<file path="config.mk">
export PLATFORM = ihp-sg13g2
export DESIGN_NAME = sevenseg_mux_n
export DESIGN_NICKNAME = d
export VERILOG_FILES = /design/src/rtl/sevenseg_pkg.sv /design/src/rtl/seg_decode.sv /design/src/rtl/sevenseg_mux_n.sv
export SDC_FILE = /design/constraint.sdc
export NUM_CORES = 1
export LEC_CHECK = 0
export BUFFER_PORTS_ARGS = -buffer_cell sg13g2_buf_2
export CAP_MARGIN = 10
export CORE_ASPECT_RATIO = 0.6
export CORE_UTILIZATION = 50
export CTS_CLUSTER_DIAMETER = 50
export CTS_CLUSTER_SIZE = 4
export DETAILED_ROUTE_END_ITERATION = 8
export GPL_TIMING_DRIVEN = 1
export PLACE_DENSITY = 0.76
export SYNTH_ARGS = -nofsm -noshare
export SYNTH_HDL_FRONTEND = slang
export SYNTH_SLANG_ARGS = --single-unit
</file>
<file path="constraint.sdc">
create_clock -name clk -period 1.42 [get_ports clk]
set_input_delay 0.213 -clock clk [delete_from_list [all_inputs] [get_ports clk]]
set_output_delay 0.213 -clock clk [all_outputs]
set_load 0.02 [all_outputs]
</file>
<file path="src/rtl/sevenseg_pkg.sv">
// rtl/sevenseg_pkg.sv - segment constants shared by the seven-segment display driver
//
// Purpose: segment bit positions within the cathode byte, the active-low
//          hex-to-segment table and the blank pattern.
// Ports:   none (package).
package sevenseg_pkg;

  // Cathode byte layout is {a,b,c,d,e,f,g,dp}; all segments active-low.
  localparam int SEG_A  = 7;
  localparam int SEG_G  = 1;
  localparam int SEG_DP = 0;

  localparam logic [6:0] SEG_BLANK = 7'h7F;

  // Entry n holds the {a..g} pattern for hex digit n; listed F down to 0.
  localparam logic [15:0][6:0] HEX_SEG_TABLE = {
    7'h38,  // F
    7'h30,  // E
    7'h42,  // d
    7'h31,  // C
    7'h60,  // b
    7'h08,  // A
    7'h04,  // 9
    7'h00,  // 8
    7'h0F,  // 7
    7'h20,  // 6
    7'h24,  // 5
    7'h4C,  // 4
    7'h06,  // 3
    7'h12,  // 2
    7'h4F,  // 1
    7'h01   // 0
  };

endpackage

</file>
<file path="src/rtl/seg_decode.sv">
// rtl/seg_decode.sv - combinational nibble/dp/blank to active-low cathode byte
//
// Purpose: decodes one hex digit into the eight active-low cathode lines.
// Ports:   nibble_i  hex digit value
//          dp_i      decimal point, 1 = lit
//          blank_i   1 = force segments a-g off (dp unaffected)
//          cathode_o {a,b,c,d,e,f,g,dp}, active-low
module seg_decode
  import sevenseg_pkg::*;
(
  input  logic [3:0] nibble_i,
  input  logic       dp_i,
  input  logic       blank_i,
  output logic [7:0] cathode_o
);

  always_comb begin
    cathode_o              = 8'hFF;
    cathode_o[SEG_A:SEG_G] = blank_i ? SEG_BLANK : HEX_SEG_TABLE[nibble_i];
    cathode_o[SEG_DP]      = ~dp_i;
  end

endmodule

</file>
<file path="src/rtl/sevenseg_mux_n.sv">
// rtl/sevenseg_mux_n.sv - multiplexed N-digit seven-segment driver with shadowed load
//
// Purpose: scans DIGITS common-anode digits, one slot per 2^DIV_W clocks, with
//          leading-zero blanking, 16-level PWM brightness and a valid/ready
//          load port whose data commits only at a frame boundary.
// Ports:   clk          system clock
//          clr          asynchronous active-low reset
//          data_in      hex digits, nibble i drives anode[i]
//          dp_in        decimal point per digit
//          load/ready   load handshake for data_in/dp_in
//          lz_blank     1 = blank leading zeros
//          bright       PWM level, 15 = lit for the whole slot
//          enable       0 = all anodes off
//          cathode      {a..g,dp}, active-low, registered
//          anode        digit enables, active-low, registered
//          frame_start  one-cycle pulse as slot 0 begins, registered
module sevenseg_mux_n
  import sevenseg_pkg::*;
#(
  parameter int DIGITS = 4,
  parameter int DIV_W  = 16
) (
  input  logic                  clk,
  input  logic                  clr,
  input  logic [4*DIGITS-1:0]   data_in,
  input  logic [DIGITS-1:0]     dp_in,
  input  logic                  load,
  output logic                  ready,
  input  logic                  lz_blank,
  input  logic [3:0]            bright,
  input  logic                  enable,
  output logic [7:0]            cathode,
  output logic [DIGITS-1:0]     anode,
  output logic                  frame_start
);

  localparam int SLOT_W = (DIGITS > 1) ? $clog2(DIGITS) : 1;
  localparam logic [SLOT_W-1:0] LAST_SLOT = SLOT_W'(DIGITS - 1);

  logic [DIV_W-1:0]    pre_q, pre_d;
  logic [SLOT_W-1:0]   slot_q, slot_d;
  logic [4*DIGITS-1:0] shadow_data_q, shadow_data_d;
  logic [DIGITS-1:0]   shadow_dp_q, shadow_dp_d;
  logic [4*DIGITS-1:0] active_data_q, active_data_d;
  logic [DIGITS-1:0]   active_dp_q, active_dp_d;
  logic                pending_q, pending_d;
  logic [DIGITS-1:0]   anode_q, anode_d;
  logic [7:0]          cathode_q, cathode_d;
  logic                frame_start_q, frame_start_d;

  logic                pre_end;
  logic                frame_end;
  logic [DIGITS-1:0]   blank_vec;
  logic [3:0]          cur_nibble;
  logic                cur_dp;
  logic                pwm_on;

  assign ready = ~pending_q;

  // Prescaler, slot counter and the shadow/active handoff.
  always_comb begin
    pre_end   = &pre_q;
    frame_end = pre_end && (slot_q == LAST_SLOT);

    pre_d  = pre_q + DIV_W'(1);
    slot_d = slot_q;
    if (pre_end) begin
      slot_d = (slot_q == LAST_SLOT) ? '0 : slot_q + SLOT_W'(1);
    end

    pending_d     = pending_q;
    shadow_data_d = shadow_data_q;
    shadow_dp_d   = shadow_dp_q;
    active_data_d = active_data_q;
    active_dp_d   = active_dp_q;

    // Commit looks only at the registered pending flag, so a load taken in
    // the boundary cycle itself waits for the next boundary.
    if (frame_end && pending_q) begin
      active_data_d = shadow_data_q;
      active_dp_d   = shadow_dp_q;
      pending_d     = 1'b0;
    end

    if (load && !pending_q) begin
      shadow_data_d = data_in;
      shadow_dp_d   = dp_in;
      pending_d     = 1'b1;
    end
  end

  // Digit i is blanked when it and every digit to its left are zero;
  // digit 0 always shows so a zero value is never fully dark.
  always_comb begin
    logic all_zero;
    all_zero  = 1'b1;
    blank_vec = '0;
    for (int i = DIGITS - 1; i >= 0; i--) begin
      all_zero     = all_zero && (active_data_q[4*i +: 4] == 4'h0);
      blank_vec[i] = lz_blank && (i != 0) && all_zero;
    end
  end

  assign cur_nibble = active_data_q[{slot_q, 2'b00} +: 4];
  assign cur_dp     = active_dp_q[slot_q];
  assign pwm_on     = (pre_q[DIV_W-1 -: 4] <= bright);

  seg_decode u_seg_decode (
    .nibble_i  (cur_nibble),
    .dp_i      (cur_dp),
    .blank_i   (blank_vec[slot_q]),
    .cathode_o (cathode_d)
  );

  always_comb begin
    anode_d = '1;
    if (enable && pwm_on) begin
      anode_d[slot_q] = 1'b0;
    end
    frame_start_d = (slot_q == '0) && (pre_q == '0);
  end

  always_ff @(posedge clk or negedge clr) begin
    if (!clr) begin
      pre_q         <= '0;
      slot_q        <= '0;
      shadow_data_q <= '0;
      shadow_dp_q   <= '0;
      active_data_q <= '0;
      active_dp_q   <= '0;
      pending_q     <= 1'b0;
      anode_q       <= '1;
      cathode_q     <= 8'hFF;
      frame_start_q <= 1'b0;
    end else begin
      pre_q         <= pre_d;
      slot_q        <= slot_d;
      shadow_data_q <= shadow_data_d;
      shadow_dp_q   <= shadow_dp_d;
      active_data_q <= active_data_d;
      active_dp_q   <= active_dp_d;
      pending_q     <= pending_d;
      anode_q       <= anode_d;
      cathode_q     <= cathode_d;
      frame_start_q <= frame_start_d;
    end
  end

  assign anode       = anode_q;
  assign cathode     = cathode_q;
  assign frame_start = frame_start_q;

endmodule

</file>
==> summary.txt, run 1 <==
Status
  – Status: complete, but fails checks
  – Failing checks: max-fanout violations

Yosys
  – Yosys top cell by area: dfrbpq_1
  – Synth cell count leaders: dfrbpq_1 (72), mux2_1 (41), inv_1 (20), xnor2_1 (13), nand2_1 (12)
  – Syn avg cell area: 23.6 um2
  – Synthesis Warnings: 1
  – Most frequent cell after synthesis: dfrbpq_1
  – Post-synth top area share: 61.8%
  – Dominant synthesized flop cell: dfrbpq_1
  – Main area contributors after synthesis: dfrbpq_1 (62%), mux2_1 (13%), mux4_1 (3.3%)
  – Syn nets: 271
  – Flop and latch count out of synthesis: 72
  – Synthesized cell area: 5710 um2
  – Synthesized netlist cell count: 242
  – Distinct cells, synth: 24
  – Sequential area share after synthesis: 61.8%

Global route
  – Metal2 Usage GRT: 13.8%
  – Global-route wire length before repair: 14.3 mm
  – Global routing's busiest layer: Metal2
  – Vias in the first global route: 2196
  – Largest net degree at the start of global routing: 17
  – Total global routing track utilization: 6.20%
  – GRT Metal3 Usage: 11.3%
  – Initial antenna violation count: 0
  – Metal4 GRT Util: 0%
  – GRT overflow: 0

Hold path
  – Hold Path Class: input pin to register
  – Min-delay src: enable

Power
  – PwrDens: 627 nW/um2
  – Pwr Total: 4.30 mW
  – Leak: 300 nW
  – VDD IR max: 8350 uV

Placement
  – Placer Congestion: 0.490
  – Cell count after placement: 310
  – Placed cell area: 6290 um2
  – Hpwl dp: 6.69 mm
  – I/O Buffers: 42

Layout
  – Layout Nets: 363
  – Synthesis-to-finish area growth: 20.0%
  – Finished Core Util: 62.9%
  – Post-route cell area: 6850 um2
  – Antenna cell count: 0
  – Fillcell total: 517
  – Ratio of cells with drive above 1 in the final layout: 20.5%
  – Non-filler cells, final: 347

Timing
  – Max-fanout violation count: 1
  – Fin crit period: 1340 ps
  – Tcrit/Tclk final: 94.5%
  – Fin. max-slew vios: 0
  – Worst slew margin: 89.0%
  – Worst Clk Skew: 8.54 ps
  – Worst slew pin tran: 277 ps
  – Max Fclk: 745 MHz
  – Final Hold Violating Endpoints: 0
  – Final setup violation count: 0

CTS
  – CTS tree: built
  – # clock sinks: 72
  – CTS Buf Count: 17
  – # hold bufs at CTS: 0
  – Clk buf depth: 2
  – Number of H-tree levels: 4
  – Root buffer cell: buf_4
  – Clock Latency Late Sink: 330 ps
  – Clk slew on worst S/H paths: 30 ps

Detailed routing
  – Routed WL: 8.84 mm
  – Mean number of vias per cell: 5.90
  – Routed wire length per instance: 25.5 um
  – Final ANT Viol Nets: 0
  – Initial DRC Count: 61
  – Detailed Routing Iterations Pass 1: 4
  – Post-route DRC: 0
  – Via count: 2047

Die
  – Die height: 118 um
  – Die Area: 20400 um2
  – Die width: 173 um
  – Initial core utilization: 52.4%
  – Num tapcells: 0
  – # IOs: 43
  – Core Area: 10900 um2
  – # rows: 21

Worst setup path
  – Worst r2r src: pre_q[3]$_DFF_PN0_
  – CP required: 1630 ps
  – Critical path fanouts, max: 5
  – WS Path Type: register to register
  – Critical path endpoint category: register
  – CP startpoint kind: register
  – Arrival @ worst endpoint: 1550 ps
  – Critical path origin: pre_q[3]$_DFF_PN0_

Run
  – Max-Cap Viols: 0
[cell type report]
type | instances | area [um2] | area share [%]
Inverter | 20 | 109 | 1.59
Timing Repair Buffer | 82 | 764 | 11.1
Multi-Input combinational cell | 141 | 1960 | 28.6
Sequential cell | 72 | 3530 | 51.5
Clock buffer | 24 | 443 | 6.46
Clock inverter | 8 | 43.5 | 0.635
[layer usage]
metal / vias to the layer above / routed length [um]
Metal1: 1113 / -
Metal2: 915 / 4310
Metal3: 19 / 4440
Metal4: 0 / 94
Metal5: - / 0
[repair_timing]
action                                  in CTS  in global routing
setup buffers                                0                  5
endpoints found under the setup margin       0                 19
resized for setup                            0                  2
endpoints found under the hold margin        0                  0
[stage by stage]
| step | TNS, ps | worst slack [ps] | hold slack [ps] |
|---|---|---|---|
| global route | -43.0 | -19.1 | 36.7 |
| global placement | 0 | 58.8 | 284 |
| detailed placement | 0 | 20.0 | 292 |
| floorplan | -1600 | -85.0 | 256 |
| finish | 0 | 77.6 | 60.8 |
| CTS | 0 | 16.2 | 52.6 |
[cell usage in the layout, fill, tap and decap left out, drive strengths merged]
cell type	instances
buf	106
dfrbpq	72
mux2	41
inv	28
xnor2	13
nand2	12
nor4	10
nor2	8
and2	7
nor3	6
o21ai	6
and4	6
xor2	6
mux4	5
a221oi	4
nand3	4
nor2b	3
a21oi	3
nand2b	2
and3	2
nand4	2
a22oi	1
[cell families after synthesis]
logic type             share of synthesized area (%)
AO/OA/AOI/OAI                                   2.64
buffers and inverters                           3.91
XOR/XNOR                                        4.83
multiplexers                                    16.4
flip-flops                                      61.8
AND/OR/NAND/NOR                                 10.5
[path summary, 6_finish.rpt]
kind	to	slack, ps	cells past startpoint
min	anode[0]$_DFF_PN1_	60	2
max reg2reg	active_data_q[3]$_DFFE_PN0P_	80	7
max in group asynchronous	shadow_dp_q[1]$_DFFE_PN0P_	860	3
min reg2reg	pre_q[7]$_DFF_PN0_	310	1
max	active_data_q[3]$_DFFE_PN0P_	80	7
min in group asynchronous	active_data_q[5]$_DFFE_PN0P_	210	2
[where the power goes]
part	internal, mW	switching [mW]
clock network	0.919	0.555
logic	0.0396	0.0406
registers	2.73	0.0114
[worst max-delay path, stage by stage (launching register included)]
cell      delay (ps)
dfrbpq_1         180
and4_1           190
and4_1           160
nand4_1          160
nor4_2           160
buf_8            130
buf_1             90
mux2_1           160
[sequential cells by signal, indices dropped and copies added, names as in the netlist]
register,count
pre_q,16
anode,4
active_dp_q,4
shadow_data_q,16
cathode,8
active_data_q,16
pending_q,1
frame_start,1
slot_q,2
shadow_dp_q,4
Power figures use the tool's default switching activity.
==> run 2, diff against run 1 <==
GPL_TIMING_DRIVEN = 0   (was 1)
==> summary.txt, run 2 (synthesized netlist as in run 1, its figures left out) <==
Status
  – Status: complete, but fails checks
  – Failing checks: max-fanout violations, negative setup slack

Layout
  – Most common cell after layout, fill and taps aside: dfrbpq_1
  – Non-filler cells, final: 350 (+0.86%)
  – Ratio of cells with drive above 1 in the final layout: 22.0% (+1.5 points)
  – Synthesis-to-finish area growth: 21.9%
  – Antenna cell count: 0 (unchanged)
  – Highest-count cells in the layout ignoring fill and taps: dfrbpq_1 (68), buf_2 (45), mux2_1 (41)
  – Layout Nets: 368 (+1.4%)
  – Biggest regs: active_data_q (16), pre_q (16), shadow_data_q (16)

CTS
  – Clock Latency Late Sink: 330 ps (about the same)
  – CTS Buf Count: 17 (unchanged)
  – # clock sinks: 72 (unchanged)
  – Clk buf depth: 2 (unchanged)
  – Root buffer cell: buf_4
  – Number of H-tree levels: 4 (unchanged)
  – CTS tree: built
  – Clk slew on worst S/H paths: 30 ps (about the same)

Die
  – # rows: 21 (unchanged)
  – # IOs: 43 (unchanged)
  – Num tapcells: 0 (unchanged)
  – Initial core utilization: 52.4% (unchanged)
  – Die height: 118 um (unchanged)
  – Die width: 173 um (unchanged)
  – Core Area: 10900 um2 (unchanged)
  – Die Area: 20400 um2 (unchanged)

Worst setup path
  – Critical path endpoint category: register
  – CP required: 1630 ps (about the same)
  – Critical path fanouts, max: 8 (+3)
  – WP buf/inv: 3 (+1)
  – WS Path Type: register to register
  – CP cell instances: and4_1, and4_2, nand4_1, nor4_2, buf_2, buf_8, buf_16, mux2_1
  – CP top delay family: simple AND/OR/NAND/NOR gates
  – Crit path max-delay cell type: dfrbpq_2
  – CP startpoint kind: register
  – CP max stage delay: 190 ps (about the same)
  – Arrival @ worst endpoint: 1640 ps (+90 ps)

Timing
  – Max Fclk: 701 MHz (-6.0%)
  – Fin crit period: 1430 ps (+85.0 ps)
  – Worst Clk Skew: 6.62 ps (-1.91 ps)
  – Worst slew pin tran: 260 ps (-17.1 ps)
  – Worst slew margin: 89.6% (+0.68 points)
  – Final setup violation count: 13 (+13)
  – Unrepaired setup endpoints after global routing: yes
  – Max-fanout violation count: 1 (unchanged)
  – Fin. max-slew vios: 0 (unchanged)
  – Fin worst setup slack: -7.44 ps (-85.0 ps)
  – Tcrit/Tclk final: 101% (+6.0 points)
  – Hold WS: 59.2 ps (-1.61 ps)
  – Setup Total Neg Slack: -55.3 ps (-55.3 ps)
  – Final Hold Violating Endpoints: 0 (unchanged)

Detailed routing
  – Post-route DRC: 0 (unchanged)
  – Initial DRC Count: 91 (+49%)
  – Routed WL: 9.60 mm (+8.6%)
  – Via count: 2139 (+4.5%)
  – Mean number of vias per cell: 6.11 (+3.6%)
  – Detailed Routing Iterations Pass 1: 4 (unchanged)
  – Final ANT Viol Nets: 0 (unchanged)
  – Routed wire length per instance: 27.4 um (+7.7%)

Power
  – VDD IR max: 11800 uV (+41%)
  – Leak: 296 nW (-1.3%)
  – PwrDens: 618 nW/um2 (-1.4%)

Global route
  – Total global routing track utilization: 6.71% (+0.50 points)
  – Largest net degree at the start of global routing: 17 (unchanged)
  – Initial antenna violation count: 0 (unchanged)
  – Vias in the first global route: 2283 (+4.0%)
  – GRT overflow: 0 (unchanged)
  – Global-route wire length before repair: 15.3 mm (+7.2%)

Placement
  – Hpwl dp: 6.86 mm (+2.5%)
  – Cell count after placement: 306 (-1.3%)
  – Placer Congestion: 0.488 (-0.47%)
  – I/O Buffers: 42 (unchanged)

Run
  – Max-Cap Viols: 0 (unchanged)

Hold path
  – Hold Path Class: input pin to register
## run 2: per-stage QoR
step	setup slack, ps	area (um2)	utilization (%)	power (mW)
finish	-7.44	6960	63.9	4.30
global placement	-253	6100	55.9	2.84
floorplan	-85.0	5720	-	2.78
global route	-122	6960	63.9	4.42
CTS	-87.1	6920	63.5	4.32
detailed placement	-574	6260	57.4	2.85
## run 2: final timing paths
check                              startpoint                    endpoint  slack [ps]  cells past startpoint
hold reg to reg            pre_q[6]$_DFF_PN0_          pre_q[6]$_DFF_PN0_         290                      1
max in group asynchronous                 clr       frame_start$_DFF_PN0_         690                      4
setup reg to reg           pre_q[3]$_DFF_PN0_  active_dp_q[0]$_DFFE_PN0P_          -7                      8
min in group asynchronous                 clr       slot_q[1]$_DFFE_PN0P_         430                      3
setup / recovery           pre_q[3]$_DFF_PN0_  active_dp_q[0]$_DFFE_PN0P_          -7                      8
hold / removal                         enable          anode[0]$_DFF_PN1_          60                      2
## run 2: repair_timing
item | in CTS | in global routing
setup buffers | 10 | 6
resized for setup | 12 | 6
endpoints found under the setup margin | 28 | 26
pin swaps | 2 | 3
hold buffers | 0 | 0
## run 2: where the power goes
part / switching, mW / internal, mW / total, mW
Clock: 0.574 / 0.904 / 1.48
Combinational: 0.0423 / 0.0389 / 0.0813
Sequential: 0.0107 / 2.73 / 2.74
Total: 0.627 / 3.67 / 4.30
## run 2: layout make-up
cell class | instances | area, um2
Buffer | 8 | 90.7
Clock buffer | 22 | 428
Fill cell | 511 | 3940
Sequential cell | 72 | 3530
Inverter | 20 | 109
Timing Repair Buffer | 79 | 787
Multi-Input combinational cell | 141 | 1970
Clock inverter | 8 | 43.5
## run 2: layer usage
| layer | up-vias | routed length, um | track usage, % |
|---|---|---|---|
| Metal3 | 53 | 4840 | 11.8 |
| Metal4 | 2 | 172 | 0 |
| Metal2 | 972 | 4580 | 15.4 |
| Metal1 | 1112 | - | - |
| Metal5 | - | 7 | 0 |
## run 2: worst register-to-register path, stage by stage (launching register included)
cell      delay [ps]
dfrbpq_2         190
and4_1           180
and4_2           180
nand4_1          180
nor4_2           110
buf_2            150
buf_8            100
buf_16            70
mux2_1           150
